--- src/rtl/instr_encoder_pkg.sv ---
// Shared instruction-kind enum, MIPS opcode/funct constants and the writer
// FSM state type. The decoder imports the same opcode/funct constants.
package instr_encoder_pkg;

  typedef enum logic [2:0] {
    KIND_ADD  = 3'd0,
    KIND_SUB  = 3'd1,
    KIND_ADDI = 3'd2,
    KIND_LW   = 3'd3,
    KIND_SW   = 3'd4,
    KIND_BEQ  = 3'd5,
    KIND_J    = 3'd6,
    KIND_NOP  = 3'd7
  } kind_e;

  localparam logic [5:0] OP_RTYPE  = 6'h00;
  localparam logic [5:0] OP_ADDI   = 6'h08;
  localparam logic [5:0] OP_LW     = 6'h23;
  localparam logic [5:0] OP_SW     = 6'h2B;
  localparam logic [5:0] OP_BEQ    = 6'h04;
  localparam logic [5:0] OP_J      = 6'h02;
  localparam logic [5:0] FUNCT_ADD = 6'h20;
  localparam logic [5:0] FUNCT_SUB = 6'h22;

  // IDLE: buffer empty; RUN: words waiting to be written; FULL: imem exhausted
  typedef enum logic [1:0] {
    S_IDLE = 2'd0,
    S_RUN  = 2'd1,
    S_FULL = 2'd2
  } enc_state_e;

  // Control-transfer instructions that get a delay-slot NOP when padding is on
  function automatic logic needs_pad(kind_e k);
    return (k == KIND_BEQ) || (k == KIND_J);
  endfunction

endpackage

--- src/rtl/instr_encoder_enc_fifo.sv ---
// Synchronous 32-bit FIFO for encoded words. Accepts one or two words per
// push (second word lands in the following slot), one pop per cycle, and a
// flush that empties it. Caller guarantees no overflow/underflow.
module enc_fifo #(
  parameter int DEPTH = 4,
  parameter int CW    = $clog2(DEPTH) + 1
) (
  input  logic          clk,
  input  logic          rst_i,
  input  logic          flush_i,
  input  logic          push_i,
  input  logic          push2_i,
  input  logic [31:0]   w0_i,
  input  logic [31:0]   w1_i,
  input  logic          pop_i,
  output logic [31:0]   head_o,
  output logic [CW-1:0] count_o
);

  localparam int PW = $clog2(DEPTH);

  logic [31:0]   mem_q [DEPTH];
  logic [PW-1:0] wr_q;
  logic [PW-1:0] rd_q;
  logic [CW-1:0] cnt_q;
  logic [CW-1:0] n_push;

  assign n_push  = !push_i ? '0 : (push2_i ? CW'(2) : CW'(1));
  assign head_o  = mem_q[rd_q];
  assign count_o = cnt_q;

  // Storage write; flush wins so words pushed in a flush cycle are dropped
  always_ff @(posedge clk) begin
    if (push_i && !flush_i && !rst_i) begin
      mem_q[wr_q] <= w0_i;
      if (push2_i) begin
        mem_q[wr_q + PW'(1)] <= w1_i;
      end
    end
  end

  // Pointers and occupancy
  always_ff @(posedge clk) begin
    if (rst_i || flush_i) begin
      wr_q  <= '0;
      rd_q  <= '0;
      cnt_q <= '0;
    end else begin
      wr_q  <= wr_q + PW'(n_push);
      if (pop_i) begin
        rd_q <= rd_q + PW'(1);
      end
      cnt_q <= cnt_q + n_push - CW'(pop_i);
    end
  end

endmodule

--- src/rtl/instr_encoder.sv ---
// Instruction writer: encodes symbolic requests into MIPS-subset words,
// buffers them and streams them into imem from BASE_ADDR upward, stopping
// (FULL) after the last imem word. Build macro ENC_DELAY_SLOT_PAD_EN adds a
// NOP after every BEQ/J.
//
// Handshakes: a request transfers on a cycle where req_valid && req_ready;
// a word transfers to imem on a cycle where imem_we && imem_ready, and
// imem_we/imem_addr/imem_wdata hold steady until that happens.
module instr_encoder
  import instr_encoder_pkg::*;
#(
  parameter int FIFO_DEPTH = 4,
  parameter int ADDR_W     = 8,
  parameter int BASE_ADDR  = 0
) (
  input  logic              clk,
  input  logic              rst,
  input  logic              req_valid,
  output logic              req_ready,
  input  logic [2:0]        req_kind,
  input  logic [4:0]        req_rs,
  input  logic [4:0]        req_rt,
  input  logic [4:0]        req_rd,
  input  logic [15:0]       req_imm,
  input  logic [25:0]       req_target,
  input  logic              rewind,
  input  logic              imem_ready,
  output logic              imem_we,
  output logic [ADDR_W-1:0] imem_addr,
  output logic [31:0]       imem_wdata,
  output logic              imem_full,
  output logic [ADDR_W:0]   word_count,
  output logic [1:0]        dbg_state
);

  localparam int                CW   = $clog2(FIFO_DEPTH) + 1;
  localparam logic [ADDR_W-1:0] BASE = ADDR_W'(BASE_ADDR);
  localparam logic [ADDR_W-1:0] LAST = '1;

  enc_state_e        state_q, state_d;
  logic [ADDR_W-1:0] addr_q, addr_d;
  logic [ADDR_W:0]   wcnt_q, wcnt_d;

  kind_e         kind;
  logic          pad_req;
  logic          accept;
  logic          pop;
  logic          last_write;
  logic          flush;
  logic [31:0]   enc_word;
  logic [31:0]   fifo_head;
  logic [CW-1:0] fifo_count;
  logic [CW-1:0] free_slots;
  logic [CW-1:0] n_words;
  logic [CW-1:0] occ_next;

  function automatic logic [31:0] encode(kind_e k, logic [4:0] rs, logic [4:0] rt,
                                         logic [4:0] rd, logic [15:0] imm,
                                         logic [25:0] tgt);
    case (k)
      KIND_ADD:  return {OP_RTYPE, rs, rt, rd, 5'd0, FUNCT_ADD};
      KIND_SUB:  return {OP_RTYPE, rs, rt, rd, 5'd0, FUNCT_SUB};
      KIND_ADDI: return {OP_ADDI, rs, rt, imm};
      KIND_LW:   return {OP_LW, rs, rt, imm};
      KIND_SW:   return {OP_SW, rs, rt, imm};
      KIND_BEQ:  return {OP_BEQ, rs, rt, imm};
      KIND_J:    return {OP_J, tgt};
      default:   return 32'h0;
    endcase
  endfunction

  assign kind     = kind_e'(req_kind);
  assign enc_word = encode(kind, req_rs, req_rt, req_rd, req_imm, req_target);

`ifdef ENC_DELAY_SLOT_PAD_EN
  assign pad_req = needs_pad(kind);
`else
  assign pad_req = 1'b0;
`endif

  // Ready uses current occupancy only: no credit for a pop in the same cycle
  assign free_slots = CW'(FIFO_DEPTH) - fifo_count;
  assign req_ready  = !rst && !rewind && (state_q != S_FULL) &&
                      (free_slots >= (pad_req ? CW'(2) : CW'(1)));
  assign accept     = req_valid && req_ready;
  assign n_words    = !accept ? '0 : (pad_req ? CW'(2) : CW'(1));

  // RUN always means the buffer holds at least one word
  assign imem_we    = !rst && !rewind && (state_q == S_RUN);
  assign pop        = imem_we && imem_ready;
  assign last_write = pop && (addr_q == LAST);
  assign flush      = rewind || last_write;
  assign occ_next   = fifo_count + n_words - CW'(pop);

  assign imem_addr  = addr_q;
  assign imem_wdata = imem_we ? fifo_head : 32'h0;
  assign imem_full  = (state_q == S_FULL);
  assign word_count = wcnt_q;
  assign dbg_state  = state_q;

  enc_fifo #(
    .DEPTH (FIFO_DEPTH),
    .CW    (CW)
  ) u_fifo (
    .clk     (clk),
    .rst_i   (rst),
    .flush_i (flush),
    .push_i  (accept),
    .push2_i (accept && pad_req),
    .w0_i    (enc_word),
    .w1_i    (32'h0),
    .pop_i   (pop),
    .head_o  (fifo_head),
    .count_o (fifo_count)
  );

  // Next state, address and word count; rewind overrides everything
  always_comb begin
    state_d = state_q;
    addr_d  = addr_q;
    wcnt_d  = wcnt_q;
    if (rewind) begin
      state_d = S_IDLE;
      addr_d  = BASE;
      wcnt_d  = '0;
    end else begin
      if (pop) begin
        wcnt_d = wcnt_q + (ADDR_W+1)'(1);
        if (!last_write) begin
          addr_d = addr_q + ADDR_W'(1);
        end
      end
      case (state_q)
        S_FULL: state_d = S_FULL;
        default: begin
          if (last_write) begin
            state_d = S_FULL;
          end else if (occ_next != '0) begin
            state_d = S_RUN;
          end else begin
            state_d = S_IDLE;
          end
        end
      endcase
    end
  end

  // State register
  always_ff @(posedge clk) begin
    if (rst) begin
      state_q <= S_IDLE;
      addr_q  <= BASE;
      wcnt_q  <= '0;
    end else begin
      state_q <= state_d;
      addr_q  <= addr_d;
      wcnt_q  <= wcnt_d;
    end
  end

endmodule
--- config.mk ---
export PLATFORM = ihp-sg13g2
export DESIGN_NAME = instr_encoder
export DESIGN_NICKNAME = d
export VERILOG_FILES = /design/src/rtl/instr_encoder_pkg.sv /design/src/rtl/instr_encoder_enc_fifo.sv /design/src/rtl/instr_encoder.sv
export SDC_FILE = /design/constraint.sdc
export NUM_CORES = 1
export LEC_CHECK = 0
export BUFFER_PORTS_ARGS = -buffer_cell sg13g2_buf_2
export CAP_MARGIN = 15
export CORE_MARGIN = 20
export CORE_UTILIZATION = 40
export DETAILED_ROUTE_END_ITERATION = 10
export HOLD_SLACK_MARGIN = 0.05
export SETUP_SLACK_MARGIN = 0.15
export SKIP_LAST_GASP = 1
export SLEW_MARGIN = 20
export SYNTH_ARGS = -nofsm -noshare
export SYNTH_HDL_FRONTEND = slang
export SYNTH_HIERARCHICAL = 1
export SYNTH_SLANG_ARGS = --single-unit
--- constraint.sdc ---
create_clock -name clk -period 2.8 [get_ports clk]
set_clock_uncertainty 0.15 [all_clocks]
set_input_delay 0.56 -clock clk [delete_from_list [all_inputs] [get_ports clk]]
set_output_delay 0.56 -clock clk [all_outputs]
set_load 0.01 [all_outputs]
==> results of run 1 <==
[flip-flops by register name (all words and copies together), names as in the netlist, named ones only]
name and flops:
u_fifo/count_o 3, u_fifo/wr_q 2, word_count 9, imem_addr 8, u_fifo/mem_q 128, dbg_state 2
u_fifo/rd_q 2
[area by class of cell]
| class | count | area, sq um |
|---|---|---|
| clock inverter | 4 | 21.8 |
| clock buffer | 49 | 1500 |
| multi-input combinational | 537 | 7150 |
| inverter | 111 | 606 |
| fill | 2188 | 18700 |
| timing repair buffer | 188 | 1640 |
| sequential | 156 | 7640 |
| tie | 289 | 2100 |
[power groups by stage]
stage          Clock, uW  Combinational, uW  Sequential (uW)
2_1_floorplan          0                364             3340
3_3_place_gp           0                464             3390
3_5_place_dp           0                471             3390
4_1_cts             2490                476             3370
5_1_grt             2590                534             3390
6_report            2460                479             3360
[stage by stage]
step                      utilization, %  setup slack [ns]
final                               52.5             0.454
after global routing                52.5             0.340
after CTS                           52.5             0.396
after detailed placement            48.6             0.161
after global placement              48.6             0.237
after floorplan                        -             0.603
[critical path, delay by kind of cell, from the launching register on]
family	cells	cell delay (ns)
DFF	1	0.35
muxes	1	0.33
buffers and inverters	2	0.50
and+or+nand+nor	1	0.09
[per-layer routing]
layer   GRT usage, %  wire length, um  up-vias
Metal5             0                0        -
Metal4             0              777        0
Metal3          12.1            14600      128
Metal2          19.4            18300     3107
Metal1             -                -     3859
[synthesized netlist by cell type, drive strengths merged]
cell	instances
tielo	1
inv	111
and4	1
dfrbpq	156
a221oi	2
tiehi	2
nor2b	4
nand3	9
mux4	32
a21oi	11
or2	5
o21ai	92
xor2	9
xnor2	13
nor2	37
mux2	108
nand2	27
and3	4
nand2b	16
nand4	3
nor4	9
a21o	1
a22oi	105
nor3	10
or3	2
buf	63
and2	37
[worst paths after layout]
check,to,slack (ns),depth (start not counted)
hold reg to reg,u_fifo/mem_q[1][6],0.15,2
setup / recovery,imem_wdata[21],0.45,4
setup reg to reg,u_fifo/mem_q[0][25],0.63,10
hold / removal,u_fifo/mem_q[1][6],0.15,2
[cells by family after synthesis]
| kind of cell | after synthesis |
|---|---|
| xor+xnor | 22 |
| compound gates | 211 |
| mux | 140 |
| simple gates | 164 |
| other cells | 3 |
| flops | 156 |
| buf+inv | 174 |
==> results.cfg, run 1 <==
[status]
outcome = finished, violations left
violations = max-fanout violations

[sta]
rsz0062_at_grt = no
tightest_slew_ns = 1.65
fanout_violations = 1
slew_headroom_pct = 34.2
fmax_mhz = 426
hold_viol = 0
setup_violations = 0
hold_ws_ns = 0.145
timing.final.crit_period_ns = 2.35
setup_tns_ns = 0
finalMaxSlewViolations = 0
period_share_pct = 83.8

[setup_path]
regToRegStartpoint = dbg_state[1]
crit_arrival_ns = 1.64
crit_type = reg -> out
critPathMaxFanout = 8
end_kind = output port
worstPathCellList = buf_1, mux4_1, and2_1, buf_2
cpPeakStageDelay_ns = 0.41
cp_data_required_time_ns = 2.09
cp-start-kind = flop
crit_slowest_cell = buf_1

[synth]
synth-seq-cells = 156
ys_types = 34
syn_inst = 870
synth_simple_gate_area_share_pct = 9.53
synth.area.mux_share_pct = 19.8
synth_area_sq_um = 16100
synth.largest_area_cell = dfrbpq_1
synth_seq_area_share_pct = 47.6
synth_comb_area_leader = multiplexers
syn_avg_cell_area_sq_um = 18.5
synth_compound_area_share_pct = 13.2
yosysWarningCount = 4
netlist.area_leader.share_pct = 47.6
synth_xor_area_share_pct = 1.99
synth.area.top_cells = dfrbpq_1 (48%), mux2_1 (12%), mux4_1 (7.6%)

[power]
irDropWorstVdd_mv = 6.49
switching_share_pct = 17.1
power_frac_comb_pct = 7.6
switchingPower_uw = 1080
p_per_area_nw_per_um2 = 305
clkPwrFrac_pct = 39.1
p_seq_share_pct = 53.4
p_leak_uw = 1.28
p_int_uw = 5230
p_total_uw = 6310

[global_route]
grt_pass1_wl_um = 51200
first_global_vias = 7356
antenna_found_initial = 0
track_usage_pct = 7.66
grt-ovfl-total = 0
grt_max_degree = 34

[die]
core_sq_um = 39300
start_util_pct = 40.8
num_tap_cells = 0
row_count = 52
die-height_um = 240
ioPinCount = 119
die_w_um = 240
die_area_sq_um = 57800

[finish]
insertedDiodeCount = 0
final_nets = 1397
drive_above_1_share_pct = 14.3
final_cell_mix = dfrbpq_1 (156), tiehi (156), tielo (133)
area_delta_synth_final_pct = 28.7
stdcell_area_sq_um = 20700
layout.cells.non_filler = 1334

[detailed_routing]
wl_um = 33700
ant_nets = 0
drt_iter0_markers = 338
vias = 7094
dr.pass1.iters = 5
drt_drc_violations_left = 0
wl_per_cell_um = 25.2
viasPerCell = 5.32

[place]
gp_congestion = 0.533
dp.final_hpwl_um = 25500
placed_cell_area_sq_um = 19100
dpl.cell_count = 1281
io_buffers = 118

[cts]
clock-sinks = 156
htree_levels = 5
cts-hold-fix-buffers = 0
cts_buffers = 49
cts_setup_buffers = 0
cts-root-buf = buf_8
cts_resized = 0
path_clk_slew_ns = 0.03
clock_latency_ns = 0.37
cts_tree = done
cts.path.max_buffers = 3

[flow_run]
maxCapViolCount = 0

[min_path]
min-delay-path-class = reg -> reg
hold_start = u_fifo/mem_q[1][6]
No activity file was read; power rests on OpenSTA's default activity.
==> run 2, diff against run 1 <==
==> constraint.sdc (replaced) <==
create_clock -name clk -period 2.1 [get_ports clk]
set_clock_uncertainty 0.15 [all_clocks]
set_input_delay 0.42 -clock clk [delete_from_list [all_inputs] [get_ports clk]]
set_output_delay 0.42 -clock clk [all_outputs]
set_load 0.01 [all_outputs]
==> results.cfg, run 2 (same netlist as run 1, synthesis figures left out) <==
[detailed_routing]
viasPerCell = 5.29
top_layer = Metal4
drt_drc_violations_left = 0
dr_wl_metal3_um = 14600
ant_nets = 0
wl_metal4_um = 539
wl_um = 34200
vias = 7162
dr.pass1.iters = 5
drt_iter0_markers = 340
wl_per_cell_um = 25.2
wl_metal2_um = 19000

[finish]
area_delta_synth_final_pct = 31.4
largest-register = u_fifo/mem_q
layout_commonest_cell = tiehi
largest_reg_flops = 128
insertedDiodeCount = 0
final_cell_mix = tiehi (156), dfrbpq_1 (154), buf_2 (133), tielo (133), inv_1 (114)
stdcell_area_sq_um = 21100
drive_above_1_share_pct = 16.9
final_nets = 1416

[status]
outcome = finished, violations left
violations = max-fanout violations

[die]
die-height_um = 240
die_area_sq_um = 57800
start_util_pct = 40.8
die_w_um = 240
row_count = 52
core_sq_um = 39300
ioPinCount = 119
num_tap_cells = 0

[power]
p_seq_share_pct = 53.3
switching_share_pct = 17.2
p_leak_uw = 1.27
p_int_uw = 6980
power_frac_comb_pct = 7.7
clkPwrFrac_pct = 39.0
irDropWorstVdd_mv = 7.71
p_per_area_nw_per_um2 = 399
switchingPower_uw = 1450

[sta]
slew_headroom_pct = 32.1
fanout_violations = 1
fin_ws_ns = 0.265
hold_viol = 0
setup_tns_ns = 0
setup_violations = 0
period_share_pct = 87.4
fmax_mhz = 545
timing.final.crit_period_ns = 1.83
finalMaxSlewViolations = 0
tightest_slew_ns = 1.70
rsz0062_at_grt = yes

[cts]
htree_levels = 5
clock-sinks = 156
clock_latency_ns = 0.37
cts_tree = done
path_clk_slew_ns = 0.03
cts_buffers = 49
cts-root-buf = buf_8
cts.path.max_buffers = 3

[min_path]
holdPathStages = 4
holdPathEnd = imem_addr[2]
hold_start = rewind
min-delay-path-class = in -> reg

[setup_path]
cp_data_required_time_ns = 1.53
crit_slowest_cell = mux4_1
crit_buf_inv = 3
crit_arrival_ns = 1.26
r2r_slack_ns = 0.31
r2r_cells = 12
end_kind = output port
r2r-end = u_fifo/mem_q[1][29]
critical-path-top-delay-family = buffers and inverters
crit_type = reg -> out
critPathMaxFanout = 5
worstPathCellList = buf_8, buf_4, mux4_1, and2_1, buf_2
cp-start-kind = flop
regToRegStartpoint = dbg_state[1]
cpPeakStageDelay_ns = 0.25

[global_route]
first_global_vias = 7507
grt_pass1_wl_um = 52700
track_usage_pct = 7.83
grt-ovfl-total = 0
antenna_found_initial = 0
grt_max_degree = 34

[place]
dp.final_hpwl_um = 25800
io_buffers = 118
placed_cell_area_sq_um = 19500
preCtsSetupSlack_ns = 0.0121
gp_congestion = 0.515

[flow_run]
maxCapViolCount = 0
run 2: how the worst max path moves through the flow:
stage	slack (ns)	cells past startpoint	end
floorplan	0.16	13	u_fifo/mem_q[3][10]
global placement	0.05	10	u_fifo/mem_q[0][14]
detailed placement	0.01	13	u_fifo/mem_q[1][29]
CTS	0.15	5	imem_wdata[0]
global route	0.15	12	u_fifo/mem_q[1][18]
finish	0.27	5	imem_wdata[31]
run 2: metal layers:
metal	track usage, %	up-vias
Metal4	0.0451	0
Metal1	-	3904
Metal3	12.2	99
Metal2	19.9	3159
Metal5	0	-
run 2: tightest hold or removal path, delay by kind of cell:
kind | cells | cell delay [ns]
buffers and inverters | 1 | 0.07
and+or+nand+nor | 2 | 0.11
AOI/OAI and AO/OA | 1 | 0.04
run 2: power groups by stage:
stage	logic, uW	clock network, uW	registers, uW
floorplan	487	0	4460
global placement	624	0	4510
detailed placement	635	0	4520
CTS	641	3320	4490
global route	725	3460	4510
finish	648	3290	4490
run 2: through the flow:
step,util [%],total power (uW),instances,hold WS [ns]
after global routing,53.6,8700,1353,0.129
after detailed placement,49.5,5150,1299,0.140
after floorplan,-,4950,1156,0.126
final,53.6,8420,1353,0.146
after global placement,49.5,5140,1299,0.138
after CTS,53.5,8450,1352,0.131
run 2: final cells by class:
class / instances / area, sq um
fillers: 2157 / 18200
flip-flops and latches: 156 / 7650
multi-input cells: 537 / 7160
tie cells: 289 / 2100
repair buffers: 207 / 2060
clock buffers: 49 / 1500
inverters: 111 / 606
clock inverters: 4 / 21.8
run 2: timing repair:
action                     4_1_cts  5_1_grt
pin swaps                        0        1
setup buffers                    0        1
hold buffers                     0        0
gates resized for setup          6       11
setup endpoints to repair       25       65
